## config.mk

```make
export PLATFORM = ihp-sg13g2
export DESIGN_NAME = nab_axi_lite_regs_flat
export DESIGN_NICKNAME = d
export VERILOG_FILES = /design/src/rtl/nab_regs_pkg.sv /design/src/rtl/nab_axi_lite_regs_if.sv /design/src/rtl/nab_reg_bank.sv /design/src/rtl/nab_axi_lite_regs.sv /design/src/flat_wrapper.sv
export SDC_FILE = /design/constraint.sdc
export NUM_CORES = 1
export LEC_CHECK = 0
export ABC_CLOCK_PERIOD_IN_PS = 950
export BUFFER_PORTS_ARGS = -buffer_cell sg13g2_buf_2
export CAP_MARGIN = 20
export CORE_MARGIN = 25
export CORE_UTILIZATION = 35
export CTS_CLUSTER_SIZE = 7
export DETAILED_ROUTE_END_ITERATION = 10
export PLACE_DENSITY_LB_ADDON = 0.15
export SETUP_SLACK_MARGIN = 0.4
export SYNTH_ARGS = -nofsm -noshare
export SYNTH_HDL_FRONTEND = slang
export SYNTH_SLANG_ARGS = --single-unit
```

## constraint.sdc

```tcl
create_clock -name S_AXI_ACLK -period 0.95 [get_ports S_AXI_ACLK]
set_input_delay 0.0475 -clock S_AXI_ACLK [delete_from_list [all_inputs] [get_ports S_AXI_ACLK]]
set_output_delay 0.0475 -clock S_AXI_ACLK [all_outputs]
set_load 0.01 [all_outputs]
```

## src/rtl/nab_regs_pkg.sv

```systemverilog
// nab_regs_pkg: register map, response codes and FSM encodings shared by the AXI-Lite register block
package nab_regs_pkg;
    localparam int C_S_AXI_ADDR_WIDTH = 9;
    localparam int C_S_AXI_DATA_WIDTH = 32;
    localparam int NUM_REGS = 8;
    localparam int IDX_W = $clog2(NUM_REGS);
    localparam logic [C_S_AXI_ADDR_WIDTH-1:0] ADDR_CTRL     = 9'h000;
    localparam logic [C_S_AXI_ADDR_WIDTH-1:0] ADDR_STATUS   = 9'h004;
    localparam logic [C_S_AXI_ADDR_WIDTH-1:0] ADDR_LED      = 9'h008;
    localparam logic [C_S_AXI_ADDR_WIDTH-1:0] ADDR_SCRATCH0 = 9'h00C;
    localparam logic [C_S_AXI_ADDR_WIDTH-1:0] ADDR_SCRATCH1 = 9'h010;
    localparam logic [C_S_AXI_ADDR_WIDTH-1:0] ADDR_SCRATCH2 = 9'h014;
    localparam logic [C_S_AXI_ADDR_WIDTH-1:0] ADDR_SCRATCH3 = 9'h018;
    localparam logic [C_S_AXI_ADDR_WIDTH-1:0] ADDR_SCRATCH4 = 9'h01C;
    localparam logic [1:0] RESP_OKAY   = 2'b00;
    localparam logic [1:0] RESP_SLVERR = 2'b10;
    typedef enum logic [1:0] {W_IDLE, W_ACK, W_RESP} w_state_t;
    typedef enum logic [1:0] {R_IDLE, R_ACK, R_DATA} r_state_t;
    function automatic logic in_range(input logic [C_S_AXI_ADDR_WIDTH-1:0] addr);
        return addr < C_S_AXI_ADDR_WIDTH'(NUM_REGS * 4);
    endfunction
    function automatic logic [IDX_W-1:0] word_idx(input logic [C_S_AXI_ADDR_WIDTH-1:0] addr);
        return addr[IDX_W+1:2];
    endfunction
endpackage

```

## src/rtl/nab_axi_lite_regs_if.sv

```systemverilog
// nab_axi_lite_regs_if: AXI4-Lite bus bundle between host interconnect and the register block
interface nab_axi_lite_regs_if;
    import nab_regs_pkg::*;
    logic [C_S_AXI_ADDR_WIDTH-1:0] awaddr;
    logic                          awvalid;
    logic                          awready;
    logic [C_S_AXI_DATA_WIDTH-1:0] wdata;
    logic [3:0]                    wstrb;
    logic                          wvalid;
    logic                          wready;
    logic [1:0]                    bresp;
    logic                          bvalid;
    logic                          bready;
    logic [C_S_AXI_ADDR_WIDTH-1:0] araddr;
    logic                          arvalid;
    logic                          arready;
    logic [C_S_AXI_DATA_WIDTH-1:0] rdata;
    logic [1:0]                    rresp;
    logic                          rvalid;
    logic                          rready;
    modport master (
        output awaddr, awvalid, wdata, wstrb, wvalid, bready, araddr, arvalid, rready,
        input  awready, wready, bresp, bvalid, arready, rdata, rresp, rvalid
    );
    modport slave (
        input  awaddr, awvalid, wdata, wstrb, wvalid, bready, araddr, arvalid, rready,
        output awready, wready, bresp, bvalid, arready, rdata, rresp, rvalid
    );
endinterface

```

## src/rtl/nab_reg_bank.sv

```systemverilog
// nab_reg_bank: 8-word register storage with byte-strobe merge (NAB_REG_WSTRB_EN) and live STATUS word
module nab_reg_bank
    import nab_regs_pkg::*;
(
    input  logic              clk,
    input  logic              rst,
    input  logic              we,
    input  logic [IDX_W-1:0]  widx,
    input  logic [31:0]       wdata,
    input  logic [3:0]        wstrb,
    input  logic [IDX_W-1:0]  ridx,
    input  logic [31:0]       net_status,
    output logic [31:0]       rdata,
    output logic [31:0]       ctrl_reg,
    output logic [7:0]        leds
);
    logic [31:0] regs [NUM_REGS];
    logic [31:0] merged;
`ifdef NAB_REG_WSTRB_EN
    // only lanes with their strobe set take new data; the rest keep the stored bytes
    always_comb begin
        merged = regs[widx];
        for (int i = 0; i < 4; i++) merged[8*i +: 8] = wstrb[i] ? wdata[8*i +: 8] : merged[8*i +: 8];
    end
`else
    logic unused_wstrb;
    assign unused_wstrb = ^wstrb;
    assign merged = wdata;
`endif
    // word storage; the STATUS slot is read-only so writes to it are dropped
    always_ff @(posedge clk) begin
        if (rst) regs <= '{default: '0};
        else if (we && widx != word_idx(ADDR_STATUS)) regs[widx] <= merged;
    end
    assign rdata    = (ridx == word_idx(ADDR_STATUS)) ? net_status : regs[ridx];
    assign ctrl_reg = regs[word_idx(ADDR_CTRL)];
    assign leds     = regs[word_idx(ADDR_LED)][7:0];
endmodule

```

## src/rtl/nab_axi_lite_regs.sv

```systemverilog
// nab_axi_lite_regs: AXI4-Lite responder decoding host accesses into an 8-word register bank (option: NAB_REG_WSTRB_EN)
module nab_axi_lite_regs
    import nab_regs_pkg::*;
(
    input  logic                  S_AXI_ACLK,
    input  logic                  S_AXI_ARESET,
    nab_axi_lite_regs_if.slave    s_axi,
    input  logic [31:0]           net_status,
    output logic [31:0]           ctrl_reg,
    output logic [7:0]            leds
);
    w_state_t    w_state, w_next;
    r_state_t    r_state, r_next;
    logic [1:0]  bresp_q, rresp_q;
    logic [31:0] rdata_q, bank_rdata;
    logic        we;

    assign we = (w_state == W_ACK) && in_range(s_axi.awaddr);

    nab_reg_bank bank (
        .clk(S_AXI_ACLK), .rst(S_AXI_ARESET), .we(we),
        .widx(word_idx(s_axi.awaddr)), .wdata(s_axi.wdata), .wstrb(s_axi.wstrb),
        .ridx(word_idx(s_axi.araddr)), .net_status(net_status), .rdata(bank_rdata),
        .ctrl_reg(ctrl_reg), .leds(leds)
    );

    // write FSM state register
    always_ff @(posedge S_AXI_ACLK) begin
        if (S_AXI_ARESET) w_state <= W_IDLE;
        else w_state <= w_next;
    end

    // write FSM: accept only with both AW and W valid, pulse READY once, then hold the response until taken
    always_comb begin
        w_next = w_state;
        case (w_state)
            W_IDLE:  w_next = (s_axi.awvalid && s_axi.wvalid) ? W_ACK : W_IDLE;
            W_ACK:   w_next = W_RESP;
            W_RESP:  w_next = s_axi.bready ? W_IDLE : W_RESP;
            default: w_next = W_IDLE;
        endcase
    end

    // write response code captured alongside the register update
    always_ff @(posedge S_AXI_ACLK) begin
        if (S_AXI_ARESET) bresp_q <= RESP_OKAY;
        else if (w_state == W_ACK) bresp_q <= in_range(s_axi.awaddr) ? RESP_OKAY : RESP_SLVERR;
    end

    // read FSM state register
    always_ff @(posedge S_AXI_ACLK) begin
        if (S_AXI_ARESET) r_state <= R_IDLE;
        else r_state <= r_next;
    end

    // read FSM: one-cycle ARREADY, then hold the latched data until the host takes it
    always_comb begin
        r_next = r_state;
        case (r_state)
            R_IDLE:  r_next = s_axi.arvalid ? R_ACK : R_IDLE;
            R_ACK:   r_next = R_DATA;
            R_DATA:  r_next = s_axi.rready ? R_IDLE : R_DATA;
            default: r_next = R_IDLE;
        endcase
    end

    // read data latched at the end of the ARREADY cycle so a same-cycle write is not seen
    always_ff @(posedge S_AXI_ACLK) begin
        if (S_AXI_ARESET) begin
            rdata_q <= '0;
            rresp_q <= RESP_OKAY;
        end else if (r_state == R_ACK) begin
            rdata_q <= in_range(s_axi.araddr) ? bank_rdata : '0;
            rresp_q <= in_range(s_axi.araddr) ? RESP_OKAY : RESP_SLVERR;
        end
    end

    assign s_axi.awready = (w_state == W_ACK);
    assign s_axi.wready  = (w_state == W_ACK);
    assign s_axi.bvalid  = (w_state == W_RESP);
    assign s_axi.bresp   = bresp_q;
    assign s_axi.arready = (r_state == R_ACK);
    assign s_axi.rvalid  = (r_state == R_DATA);
    assign s_axi.rdata   = rdata_q;
    assign s_axi.rresp   = rresp_q;
endmodule
```

## src/flat_wrapper.sv

```systemverilog
// flat-port wrapper written by rule: the top's interface ports become plain ports
module nab_axi_lite_regs_flat import nab_regs_pkg::*;
  (S_AXI_ACLK, S_AXI_ARESET, net_status, ctrl_reg, leds, s_axi_awaddr, s_axi_awvalid, s_axi_wdata, s_axi_wstrb, s_axi_wvalid, s_axi_bready, s_axi_araddr, s_axi_arvalid, s_axi_rready, s_axi_awready, s_axi_wready, s_axi_bresp, s_axi_bvalid, s_axi_arready, s_axi_rdata, s_axi_rresp, s_axi_rvalid);
  nab_axi_lite_regs_if s_axi_i ();
  input  logic S_AXI_ACLK;
  input  logic S_AXI_ARESET;
  input  logic [31:0] net_status;
  output logic [31:0] ctrl_reg;
  output logic [7:0] leds;
  input wire logic [$bits(s_axi_i.awaddr)-1:0] s_axi_awaddr;
  input wire logic [$bits(s_axi_i.awvalid)-1:0] s_axi_awvalid;
  input wire logic [$bits(s_axi_i.wdata)-1:0] s_axi_wdata;
  input wire logic [$bits(s_axi_i.wstrb)-1:0] s_axi_wstrb;
  input wire logic [$bits(s_axi_i.wvalid)-1:0] s_axi_wvalid;
  input wire logic [$bits(s_axi_i.bready)-1:0] s_axi_bready;
  input wire logic [$bits(s_axi_i.araddr)-1:0] s_axi_araddr;
  input wire logic [$bits(s_axi_i.arvalid)-1:0] s_axi_arvalid;
  input wire logic [$bits(s_axi_i.rready)-1:0] s_axi_rready;
  output wire logic [$bits(s_axi_i.awready)-1:0] s_axi_awready;
  output wire logic [$bits(s_axi_i.wready)-1:0] s_axi_wready;
  output wire logic [$bits(s_axi_i.bresp)-1:0] s_axi_bresp;
  output wire logic [$bits(s_axi_i.bvalid)-1:0] s_axi_bvalid;
  output wire logic [$bits(s_axi_i.arready)-1:0] s_axi_arready;
  output wire logic [$bits(s_axi_i.rdata)-1:0] s_axi_rdata;
  output wire logic [$bits(s_axi_i.rresp)-1:0] s_axi_rresp;
  output wire logic [$bits(s_axi_i.rvalid)-1:0] s_axi_rvalid;
  assign s_axi_i.awaddr = s_axi_awaddr;
  assign s_axi_i.awvalid = s_axi_awvalid;
  assign s_axi_i.wdata = s_axi_wdata;
  assign s_axi_i.wstrb = s_axi_wstrb;
  assign s_axi_i.wvalid = s_axi_wvalid;
  assign s_axi_i.bready = s_axi_bready;
  assign s_axi_i.araddr = s_axi_araddr;
  assign s_axi_i.arvalid = s_axi_arvalid;
  assign s_axi_i.rready = s_axi_rready;
  assign s_axi_awready = s_axi_i.awready;
  assign s_axi_wready = s_axi_i.wready;
  assign s_axi_bresp = s_axi_i.bresp;
  assign s_axi_bvalid = s_axi_i.bvalid;
  assign s_axi_arready = s_axi_i.arready;
  assign s_axi_rdata = s_axi_i.rdata;
  assign s_axi_rresp = s_axi_i.rresp;
  assign s_axi_rvalid = s_axi_i.rvalid;
  nab_axi_lite_regs u_core (.S_AXI_ACLK(S_AXI_ACLK), .S_AXI_ARESET(S_AXI_ARESET), .s_axi(s_axi_i), .net_status(net_status), .ctrl_reg(ctrl_reg), .leds(leds));
endmodule
```

==> results_tabular.tex, run 1 <==
\begin{tabular}{lr}
\hline
Metric & Value \\
\hline
\multicolumn{2}{l}{\textbf{Critical path}} \\
Required arrival time at the worst endpoint & 1.14 ns \\
Data arrival at the endpoint of the critical path & 1.28 ns \\
Highest net fanout along the worst path & 8 \\
Worst Reg2Reg Path Length in Cells & 6 \\
Worst setup path category & flip-flop to flip-flop \\
Buffer and inverter count on the worst path & 3 \\
Critical-path cell with the highest stage delay & dfrbpq\_2 \\
Reg-to-reg setup timing slack & -0.14 ns \\
Depth of the critical timing path with buffers and inverters included & 6 \\
Category of the worst setup path capture point & flip-flop \\
Critical Path End & u\_core.bank.regs[34] \\
Reg2Reg Capture Point & u\_core.bank.regs[34] \\
Reg2reg start & u\_core.w\_state[0] \\
CP peak stage delay & 0.19 ns \\
Start point of the critical path & u\_core.w\_state[0] \\
CP startpoint kind & flip-flop \\
Sequence of cells on the critical path & nor2b\_2, buf\_1, nand4\_1, buf\_8, buf\_2, mux2\_1 \\
Category of cells accounting for the largest share of critical-path delay & buffers and inverters \\
\multicolumn{2}{l}{\textbf{Place}} \\
Weighted congestion at the end of routability-driven global placement & 0.5324 \\
Placed insts & 1,571 \\
Half-perimeter wire length after placement & 40,840 um \\
Area after DPL & 30,000 um2 \\
IO buf count & 163 \\
\multicolumn{2}{l}{\textbf{GRT}} \\
Combined global-route utilization of all metal layers & 6.794\% \\
Maximum number of pins on one net before global-route repair & 9 \\
Number of global-route vias before repair & 10,180 \\
Number of antenna violations at the first check in global routing & 0 \\
Remaining Overflow, GRT & 0 \\
First-pass GRT wire length & 78,820 um \\
\multicolumn{2}{l}{\textbf{STA}} \\
Max-slew violations & 0 \\
Post-route setup slack & -0.1433 ns \\
Worst hold slack across all endpoints & -0.002815 ns \\
Maximum clock frequency & 914.7 MHz \\
Unrepaired setup endpoints after global routing & true \\
Pin slew with the least headroom to its limit & 0.4058 ns \\
Max-fanout violation count & 0 \\
Post-route fraction of the period consumed by the critical path & 115.1\% \\
Number of hold violations in the final report & 1 \\
Relative slew slack & 83.82\% \\
Clock skew & 0.007277 ns \\
Final min period & 1.093 ns \\
Final-report setup violation count & 255 \\
\multicolumn{2}{l}{\textbf{Detailed routing}} \\
DRC marker count from the first detailed-route iteration & 290 \\
Detailed-route wire length & 53,160 um \\
Total number of vias & 8,903 \\
First-pass DRT Iterations & 4 \\
Routed wirelength normalized by instance count & 31.58 um \\
DRC & 0 \\
Number of vias per cell & 5.290 \\
Detail Route Antenna Nets & 0 \\
\multicolumn{2}{l}{\textbf{Yosys}} \\
Sequential element share of the synthesized area & 51.39\% \\
Cell Area, Synth & 24,980 um2 \\
Post-Synthesis Cells & 1,100 \\
Yosys warning total & 1 \\
Seq cells post-synth & 262 \\
Post-synthesis average cell area & 22.71 um2 \\
Number of unique standard cell types used by synthesis & 24 \\
\multicolumn{2}{l}{\textbf{Power}} \\
Maximum ir drop on the vdd rail & 19.67 mV \\
Total leakage power & 2544 nW \\
Cell area power density & 775.6 nW/um2 \\
\multicolumn{2}{l}{\textbf{Die}} \\
DIE HEIGHT & 317.1 um \\
Ports & 174 \\
Overall die area & 100,600 um2 \\
Std-Cell Core Area & 70,490 um2 \\
Number of tapcells & 0 \\
Number of placement rows & 70 \\
Initial cell density of the core & 35.43\% \\
Die Width & 317.1 um \\
\multicolumn{2}{l}{\textbf{Status}} \\
Outcome & finished, violations left \\
Failing checks & negative hold slack, negative setup slack \\
\multicolumn{2}{l}{\textbf{Clock tree}} \\
Number of buffers created by CTS & 47 \\
Root Buffer Master & buf\_8 \\
Clock tree from TritonCTS & built \\
Number of buffers on the longest clock path & 3 \\
CTS H-Tree Depth & 3 \\
Hold bufs inserted after CTS & 2 \\
Sink Count & 262 \\
Clock transition at the register clock pins on the worst setup and hold paths after CTS & 0.03 ns \\
Insertion delay of the later-clocked pin in the worst-skew pair & 0.31 ns \\
\multicolumn{2}{l}{\textbf{Finish}} \\
Area used by sequential logic in the layout & 12,940 um2 \\
Antenna diode instance count & 0 \\
Most used cells in the layout excluding fill and tap cells & 262 x tiehi, 258 x nor2b\_1, 256 x mux2\_1 \\
Finished layout cell area & 34,550 um2 \\
Combined area of the multi-input logic cells & 10,570 um2 \\
Number of fill cells & 3,901 \\
Post-layout nets & 1,775 \\
Most common cell after layout, fill and taps aside & tiehi \\
Area overhead of the layout relative to synthesis & 38.34\% \\
Ratio of cells with drive above 1 in the final layout & 26.80\% \\
Max FFs per register & 184 \\
Final std cells w/o fill & 1,683 \\
\multicolumn{2}{l}{\textbf{Min path}} \\
Tightest Hold Check Type & primary input to flip-flop \\
\multicolumn{2}{l}{\textbf{Job}} \\
Number of max-cap violations & 0 \\
\hline
\end{tabular}
-- synth_stat cells, drive strengths merged --
library cell / count / area [um2]
a21o: 32 / 406.4
a21oi: 3 / 27.22
and2: 1 / 9.072
and3: 32 / 406.4
buf: 161 / 1577
dfrbpq: 262 / 12840
inv: 5 / 27.22
mux2: 256 / 4645
mux4: 64 / 2439
nand2: 1 / 7.258
nand2b: 2 / 18.14
nand4: 7 / 76.20
nor2: 4 / 29.03
nor2b: 261 / 2368
nor3: 1 / 16.33
nor4: 3 / 43.55
o21ai: 2 / 18.14
or4: 1 / 14.52
tiehi: 1 / 7.258
tielo: 1 / 7.258
-- worst min path at each step --
stage,startpoint,to,depth (start not counted)
detailed placement,s_axi_arvalid,u_core.r_state[0],3
floorplan,s_axi_awvalid,u_core.w_state[0],2
global route,s_axi_awvalid,u_core.w_state[0],3
finish,s_axi_awvalid,u_core.w_state[0],3
CTS,s_axi_awvalid,u_core.w_state[0],3
global placement,s_axi_arvalid,u_core.r_state[0],3
-- worst reg2reg max path, delay by kind of cell (launching register included) --
family | cells | stage delay, ns
muxes | 1 | 0.13
and+or+nand+nor | 2 | 0.30
buffers and inverters | 3 | 0.36
DFF | 1 | 0.19
-- through the flow --
stage | total power, mW | utilization (%) | hold WS [ns] | worst slack (ns) | TNS [ns]
floorplan | 15.94 | - | 0.1337 | 0.01797 | 0
global placement | 16.52 | 42.55 | 0.2312 | -0.1387 | -26.40
detailed placement | 16.52 | 42.56 | 0.2329 | -0.1713 | -29.86
CTS | 26.89 | 48.26 | -0.0009344 | -0.1641 | -27.73
global route | 27.45 | 49.02 | -0.009374 | -0.2208 | -40.91
finish | 26.80 | 49.02 | -0.002815 | -0.1433 | -23.68
-- report_power, final --
part | switching [mW] | total [mW] | internal, mW
registers | 0.00683 | 15.0 | 15.0
logic | 0.677 | 1.52 | 0.841
clock network | 3.49 | 10.3 | 6.80
-- cell families after synthesis --
logic type | synth area share, %
AND/OR/NAND/NOR | 11.96
other | 0.05811
flip-flops | 51.39
AO/OA/AOI/OAI | 1.809
multiplexers | 28.36
buffers and inverters | 6.422
-- metal layers --
layer   GRT usage, %  wire (um)  up-vias
Metal4             0        217        0
Metal2         16.00      28520     3934
Metal1             -          -     4949
Metal5             0          0        -
Metal3         11.58      24420       20
-- layout make-up --
class,count,area share (%)
multi-input combinational,670,30.60
timing repair buffer,432,20.40
clock buffer,49,5.865
inverter,5,0.1155
sequential,262,37.44
tie,264,5.545
clock inverter,1,0.03151
-- timing repair --
action,in CTS,in global routing
pin swaps,5,3
hold endpoints to repair,3,1
setup endpoints to repair,341,341
setup buffers,48,12
gates resized for setup,165,49
(Power assumes the default switching activity.)
==> run 2, diff against run 1 <==
Settings changed: ABC_AREA from default to 0, SYNTH_HIERARCHICAL from default to 1.
==> run 2 against run 1 <==
Net effect: the run still ends with negative hold slack, negative setup slack unresolved; register-to-register slack got worse by 0.14 ns; sequential cell count is the same; worst hold slack got worse by 0.034 ns; clock skew grew 0.0013 ns; highest routed layer unchanged; cell area is 6.1% higher; critical path depth up 3; global-route usage rose by 1.7 points; synthesized cell count increased by 24%; via count is 35% higher.
==> results_tabular.tex, run 2 <==
\begin{tabular}{lr}
\hline
Metric & Value \\
\hline
\multicolumn{2}{l}{\textbf{Status}} \\
Failing checks & negative hold slack, negative setup slack \\
Outcome & finished, violations left \\
\multicolumn{2}{l}{\textbf{Power}} \\
Total leakage power & 2592 nW \\
Maximum ir drop on the vdd rail & 22.66 mV \\
Proportion of power drawn by the clock network & 38.1\% \\
Share of total power consumed by net switching & 16.65\% \\
Proportion of power drawn by combinational gates & 6.9\% \\
Power share of the sequential group & 54.9\% \\
Cell area power density & 744.3 nW/um2 \\
Net load switching power & 4.544 mW \\
Pint & 22.74 mW \\
\multicolumn{2}{l}{\textbf{GRT}} \\
First-pass GRT wire length & 99,610 um \\
Global-route Metal4 utilization & 0.03290\% \\
Number of antenna violations at the first check in global routing & 0 \\
Busiest layer in global routing & Metal2 \\
Metal2 Usage GRT & 19.94\% \\
Maximum number of pins on one net before global-route repair & 9 \\
Global-route track usage on Metal3 & 14.40\% \\
Remaining Overflow, GRT & 0 \\
Combined global-route utilization of all metal layers & 8.465\% \\
Number of global-route vias before repair & 12,850 \\
\multicolumn{2}{l}{\textbf{Finish}} \\
Finished layout cell area & 36,660 um2 \\
Most common cell after layout, fill and taps aside & tiehi \\
Area overhead of the layout relative to synthesis & 41.61\% \\
Number of fill cells & 4,015 \\
Most used cells in the layout excluding fill and tap cells & 262 x tiehi, 213 x a21oi\_1, 202 x dfrbpq\_1 \\
Ratio of cells with drive above 1 in the final layout & 27.13\% \\
Antenna diode instance count & 0 \\
Final core utilization & 50.36\% \\
Max FFs per register & 184 \\
Post-layout nets & 2,119 \\
\multicolumn{2}{l}{\textbf{STA}} \\
Relative slew slack & 90.80\% \\
Final min period & 1.238 ns \\
Maximum clock frequency & 808.0 MHz \\
Max-fanout violation count & 0 \\
Clock skew & 0.008601 ns \\
Max-slew violations & 0 \\
Post-route setup slack & -0.2877 ns \\
Pin slew with the least headroom to its limit & 0.2307 ns \\
Unrepaired setup endpoints after global routing & true \\
Worst hold slack across all endpoints & -0.03636 ns \\
Post-route fraction of the period consumed by the critical path & 130.3\% \\
Final-report setup violation count & 224 \\
Number of hold violations in the final report & 7 \\
\multicolumn{2}{l}{\textbf{Clock tree}} \\
Insertion delay of the later-clocked pin in the worst-skew pair & 0.32 ns \\
Hold bufs inserted after CTS & 37 \\
Clock tree from TritonCTS & built \\
Sink Count & 262 \\
Clock transition at the register clock pins on the worst setup and hold paths after CTS & 0.03 ns \\
Number of buffers created by CTS & 47 \\
CTS H-Tree Depth & 3 \\
Root Buffer Master & buf\_8 \\
Number of buffers on the longest clock path & 3 \\
\multicolumn{2}{l}{\textbf{Place}} \\
IO buf count & 163 \\
Area after DPL & 30,600 um2 \\
Half-perimeter wire length after placement & 51,000 um \\
Weighted congestion at the end of routability-driven global placement & 0.5328 \\
\multicolumn{2}{l}{\textbf{Die}} \\
Number of placement rows & 71 \\
Initial cell density of the core & 35.57\% \\
Number of tapcells & 0 \\
Overall die area & 103,700 um2 \\
DIE HEIGHT & 322.0 um \\
Die Width & 322.0 um \\
Ports & 174 \\
Std-Cell Core Area & 72,780 um2 \\
\multicolumn{2}{l}{\textbf{Critical path}} \\
Critical-path cell with the highest stage delay & dfrbpq\_1 \\
Reg-to-reg setup timing slack & -0.29 ns \\
CP startpoint kind & flip-flop \\
CP dominant cell by count & buf\_8 \\
Category of cells accounting for the largest share of critical-path delay & simple AND/OR/NAND/NOR gates \\
Worst setup path category & flip-flop to flip-flop \\
Highest net fanout along the worst path & 6 \\
CP peak stage delay & 0.18 ns \\
Buffer and inverter count on the worst path & 4 \\
Sequence of cells on the critical path & nor2b\_2, and2\_2, buf\_8, nor2b\_2, buf\_8, buf\_8, buf\_8, nand3\_1, a21oi\_1 \\
Category of the worst setup path capture point & flip-flop \\
Data arrival at the endpoint of the critical path & 1.42 ns \\
Required arrival time at the worst endpoint & 1.14 ns \\
\multicolumn{2}{l}{\textbf{Yosys}} \\
Seq cells post-synth & 262 \\
Sequential element share of the synthesized area & 49.58\% \\
Most instantiated cells after synthesis & 262 x dfrbpq\_1, 226 x a21oi\_1, 194 x o21ai\_1, 192 x nand3\_1, 75 x buf\_1 \\
Number of unique standard cell types used by synthesis & 29 \\
Post-Synthesis Cells & 1,359 \\
Synth top area cells & dfrbpq\_1 50\%, mux4\_1 9.4\%, a21oi\_1 7.9\% \\
Cell Area, Synth & 25,890 um2 \\
Leading area contributor after synthesis & dfrbpq\_1 \\
Proportion of netlist area held by the largest area contributor & 49.58\% \\
Yosys warning total & 5 \\
Cell with the most instances after synthesis & dfrbpq\_1 \\
Post-synthesis average cell area & 19.05 um2 \\
Dominant register cell in the synthesized netlist & dfrbpq\_1 \\
\multicolumn{2}{l}{\textbf{Detailed routing}} \\
Number of vias per cell & 5.924 \\
First-pass DRT Iterations & 4 \\
Detailed-route wire length & 68,200 um \\
Routed wirelength normalized by instance count & 33.65 um \\
DRC marker count from the first detailed-route iteration & 586 \\
Detail Route Antenna Nets & 0 \\
Total number of vias & 12,010 \\
DRC & 0 \\
\multicolumn{2}{l}{\textbf{Job}} \\
Number of max-cap violations & 0 \\
\multicolumn{2}{l}{\textbf{Min path}} \\
Tightest Hold Check Type & primary input to flip-flop \\
\hline
\end{tabular}
-- run 2: cell count changes after synthesis, sizes merged, moves of 2 or more --
| cell | delta |
|---|---|
| mux2 | -224 |
| nand4 | -6 |
| a21oi | +223 |
| nand2 | +66 |
| nand2b | +3 |
| and2 | +2 |
| buf | +63 |
| o21ai | +192 |
| nor2b | -255 |
| nand3 | +192 |
-- run 2: metrics by stage --
step                power, mW  instances  setup slack, ns  setup TNS (ns)  hold slack, ns
global route            27.91       2027          -0.3642          -70.73        -0.07240
detailed placement      16.74       1846          -0.3525          -63.72          0.2036
global placement        16.74       1844          -0.3690          -64.99          0.2026
floorplan               16.10       1620          -0.1902          -36.39         0.09740
CTS                     27.30       2009          -0.2993          -57.99        -0.07518
finish                  27.28       2027          -0.2877          -53.52        -0.03636
-- run 2: metal layers --
layer / up-vias / wire, um / share of wire, %
Metal5: - / 0 / 0
Metal4: 0 / 885 / 1.3
Metal3: 149 / 31490 / 46
Metal2: 5621 / 35830 / 53
Metal1: 6238 / - / -
-- run 2: area by class of cell --
type / instances / area (um2) / area share, %
flip-flops and latches: 262 / 12940 / 35.31
multi-input cells: 866 / 10340 / 28.20
repair buffers: 581 / 9386 / 25.61
clock buffers: 49 / 2027 / 5.529
tie cells: 264 / 1916 / 5.227
inverters: 4 / 34.47 / 0.09405
clock inverters: 1 / 10.89 / 0.02970
-- run 2: path summary, 6_finish.rpt --
| kind | from | end | cells past startpoint |
|---|---|---|---|
| hold reg to reg | u_core/bank/regs[27] | u_core/bank/regs[27] | 2 |
| setup reg to reg | u_core/w_state[0] | u_core/bank/regs[127] | 9 |
| setup / recovery | u_core/w_state[0] | u_core/bank/regs[127] | 9 |
| hold / removal | s_axi_wdata[13] | u_core/bank/regs[13] | 3 |
-- run 2: what timing repair did --
item                                    CTS  global route
hold endpoints to repair                228             7
endpoints found under the setup margin  340           341
setup buffers                            76            18
gates resized for setup                 207            82
pin swaps                               109            73
-- run 2: kinds of logic (layout without fill, tap and decap cells) --
group / after synthesis / count (layout) / share of synthesized area [%]
AOI/OAI and AO/OA: 452 / 452 / 16.29
other: 3 / 264 / 0.08411
muxes: 96 / 96 / 11.66
buffers and inverters: 228 / 635 / 11.12
DFF: 262 / 262 / 49.58
and+or+nand+nor: 318 / 318 / 11.26
-- run 2: power groups by stage --
stage	clock [mW]	sequential (mW)	combinational, mW
after floorplan	0	15.1	1.00
after global placement	0	15.1	1.64
final	10.4	15.0	1.89
after global routing	10.9	15.0	2.03
after CTS	10.5	15.0	1.83
after detailed placement	0	15.1	1.64
-- run 2: worst reg2reg max path, stage delays in order (launching register included) --
cell,delay (ns)
dfrbpq_1,0.18
nor2b_2,0.11
and2_2,0.12
buf_8,0.09
nor2b_2,0.15
buf_8,0.13
buf_8,0.09
buf_8,0.06
nand3_1,0.09
a21oi_1,0.10
==> run 3, diff against run 2 <==
--- a/config.mk
+++ b/config.mk
@@ -16,4 +16,5 @@
 export PLACE_DENSITY_LB_ADDON = 0.15
 export SETUP_SLACK_MARGIN = 0.4
+export SKIP_LAST_GASP = 1
 export SYNTH_ARGS = -nofsm -noshare
 export SYNTH_HDL_FRONTEND = slang
==> constraint.sdc (replaced) <==
create_clock -name S_AXI_ACLK -period 0.95 [get_ports S_AXI_ACLK]
set_input_delay 0.0475 -clock S_AXI_ACLK [delete_from_list [all_inputs] [get_ports S_AXI_ACLK]]
set_output_delay 0.0475 -clock S_AXI_ACLK [all_outputs]
set_load 0.05 [all_outputs]
==> run 3 against run 2 <==
Net effect: the flow finishes with violations (negative setup slack); worst setup slack better by 0.012 ns; sequential power is essentially flat; global-route usage down 0.23 points; sequential share of layout area increased by 1.1 points; via count decreased by 0.85%; largest cell class unchanged; highest routed layer unchanged.
==> results_tabular.tex, run 3 (synthesized netlist as in run 2, its figures left out) <==
\begin{tabular}{lr}
\hline
Metric & Value \\
\hline
\multicolumn{2}{l}{\textbf{Status}} \\
Outcome & finished, violations left \\
Failing checks & negative setup slack \\
\multicolumn{2}{l}{\textbf{Die}} \\
Die Width & 322.0 um \\
Ports & 174 \\
Initial cell density of the core & 35.57\% \\
Std-Cell Core Area & 72,780 um2 \\
DIE HEIGHT & 322.0 um \\
Number of tapcells & 0 \\
Number of placement rows & 71 \\
Overall die area & 103,700 um2 \\
\multicolumn{2}{l}{\textbf{Clock tree}} \\
Sink Count & 262 \\
Clock tree from TritonCTS & built \\
Root Buffer Master & buf\_8 \\
Number of buffers on the longest clock path & 3 \\
Number of buffers created by CTS & 47 \\
CTS H-Tree Depth & 3 \\
Clock transition at the register clock pins on the worst setup and hold paths after CTS & 0.03 ns \\
Insertion delay of the later-clocked pin in the worst-skew pair & 0.32 ns \\
\multicolumn{2}{l}{\textbf{GRT}} \\
Combined global-route utilization of all metal layers & 8.234\% \\
Number of antenna violations at the first check in global routing & 0 \\
First-pass GRT wire length & 97,440 um \\
Remaining Overflow, GRT & 0 \\
Number of global-route vias before repair & 12,550 \\
Maximum number of pins on one net before global-route repair & 9 \\
\multicolumn{2}{l}{\textbf{Finish}} \\
Ratio of cells with drive above 1 in the final layout & 24.51\% \\
Finished layout cell area & 35,420 um2 \\
Antenna diode instance count & 0 \\
Post-layout nets & 2,050 \\
Final core utilization & 48.67\% \\
Most used cells in the layout excluding fill and tap cells & 262 x tiehi, 226 x a21oi\_1, 218 x dfrbpq\_1 \\
Area overhead of the layout relative to synthesis & 36.85\% \\
Max FFs per register & 184 \\
Final std cells w/o fill & 1,958 \\
Most common cell after layout, fill and taps aside & tiehi \\
\multicolumn{2}{l}{\textbf{STA}} \\
Pin slew with the least headroom to its limit & 0.1935 ns \\
Maximum clock frequency & 816.0 MHz \\
Clock skew & 0.008454 ns \\
Final-report setup violation count & 231 \\
Post-route fraction of the period consumed by the critical path & 129.0\% \\
Setup tns final & -51.06 ns \\
Final min period & 1.225 ns \\
Relative slew slack & 92.28\% \\
Max-slew violations & 0 \\
Post-route setup slack & -0.2754 ns \\
Max-fanout violation count & 0 \\
Number of hold violations in the final report & 0 \\
Unrepaired setup endpoints after global routing & true \\
\multicolumn{2}{l}{\textbf{Critical path}} \\
CP startpoint kind & flip-flop \\
Required arrival time at the worst endpoint & 1.15 ns \\
Reg2reg start & u\_core/w\_state[0] \\
Highest net fanout along the worst path & 8 \\
Worst setup path category & flip-flop to flip-flop \\
Category of the worst setup path capture point & flip-flop \\
Worst Reg2Reg Path Length in Cells & 10 \\
Reg-to-reg setup timing slack & -0.28 ns \\
Data arrival at the endpoint of the critical path & 1.42 ns \\
Reg2Reg Capture Point & u\_core/bank/regs[62] \\
\multicolumn{2}{l}{\textbf{Detailed routing}} \\
Number of vias per cell & 6.081 \\
First-pass DRT Iterations & 5 \\
Length of routed Metal4 wiring & 1083 um \\
Metal2 wire length & 35,140 um \\
Metal3 wirelength from detailed routing & 30,450 um \\
Top layer reached by signal wires & Metal4 \\
DRC marker count from the first detailed-route iteration & 578 \\
Detail Route Antenna Nets & 0 \\
Routed wirelength normalized by instance count & 34.05 um \\
Detailed-route wire length & 66,670 um \\
Total number of vias & 11,910 \\
DRC & 0 \\
\multicolumn{2}{l}{\textbf{Job}} \\
Number of max-cap violations & 0 \\
\multicolumn{2}{l}{\textbf{Power}} \\
Proportion of power drawn by combinational gates & 6.7\% \\
Maximum ir drop on the vdd rail & 22.71 mV \\
Cell area power density & 767.8 nW/um2 \\
Share of total power consumed by net switching & 16.66\% \\
Power share of the sequential group & 55.1\% \\
Total leakage power & 2634 nW \\
Net load switching power & 4.530 mW \\
Proportion of power drawn by the clock network & 38.2\% \\
Pint & 22.67 mW \\
\multicolumn{2}{l}{\textbf{Place}} \\
Weighted congestion at the end of routability-driven global placement & 0.5317 \\
Half-perimeter wire length after placement & 50,900 um \\
IO buf count & 163 \\
Placed insts & 1,833 \\
Area after DPL & 30,320 um2 \\
\multicolumn{2}{l}{\textbf{Min path}} \\
Tightest Hold Check Type & primary input to flip-flop \\
Hold Startpoint & s\_axi\_araddr[7] \\
Hold path depth & 4 \\
Worst Hold End & u\_core/s\_axi.rresp[1] \\
\hline
\end{tabular}
run 3: cell types whose count changed in the layout (fill, tap and decap cells not counted), sizes merged:
cell	change
buf	-71
dlygate4sd3	+2
run 3: cell type report:
cell class / instances / area (um2)
clock buffers: 49 / 2027
clock inverters: 1 / 10.89
fillers: 4117 / 37360
inverters: 4 / 34.47
multi-input cells: 866 / 10180
flip-flops and latches: 262 / 12910
tie cells: 264 / 1916
repair buffers: 512 / 8346
run 3: power groups by stage:
stage	combinational, mW	clock [mW]	sequential [mW]
final	1.82	10.4	15.0
after detailed placement	1.64	0	15.1
after floorplan	1.03	0	15.1
after global placement	1.64	0	15.1
after CTS	1.76	10.5	15.0
after global routing	1.95	11.0	15.0
run 3: worst max path at each step:
stage                       from                        to  cells after the start
6_report       u_core/w_state[0]      u_core/bank/regs[62]                     10
5_1_grt        u_core/w_state[0]  u_core/bank/ctrl_reg[12]                      8
3_5_place_dp     s_axi_araddr[3]     u_core/s_axi.rdata[9]                      7
2_1_floorplan  u_core/w_state[0]       u_core/bank/leds[0]                      8
3_3_place_gp     s_axi_awaddr[7]      u_core/bank/regs[14]                      9
4_1_cts        u_core/w_state[0]     u_core/bank/regs[109]                      8
run 3: routing by layer:
| metal | GRT usage (%) | vias to the layer above |
|---|---|---|
| Metal1 | - | 6092 |
| Metal2 | 19.72 | 5644 |
| Metal3 | 13.78 | 170 |
| Metal4 | 0 | 0 |
| Metal5 | 0 | - |
run 3: critical path, cell delays in order, from the launching register on:
cell and delay [ns]:
dfrbpq_1 0.18, nor2b_2 0.12, and2_2 0.16, buf_1 0.09, nand2b_2 0.05, buf_8 0.10
buf_16 0.09, buf_16 0.07, buf_16 0.07, o21ai_1 0.08, a21oi_1 0.08
run 3: timing repair:
action / in CTS / in global routing
gates resized for setup: 73 / 189
gates cloned: 0 / 0
endpoints found under the hold margin: 229 / 7
setup endpoints to repair: 340 / 341
pin swaps: 76 / 55
setup buffers: 12 / 24
hold buffers: 38 / 1
run 3: per-stage QoR:
stage | power [mW] | setup WS, ns | hold slack [ns]
2_1_floorplan | 16.13 | -0.3466 | 0.1002
6_report | 27.20 | -0.2754 | 0.03430
3_3_place_gp | 16.74 | -0.3605 | 0.2055
4_1_cts | 27.24 | -0.2872 | -0.07620
5_1_grt | 27.88 | -0.3923 | -0.00003100
3_5_place_dp | 16.74 | -0.4779 | 0.2042
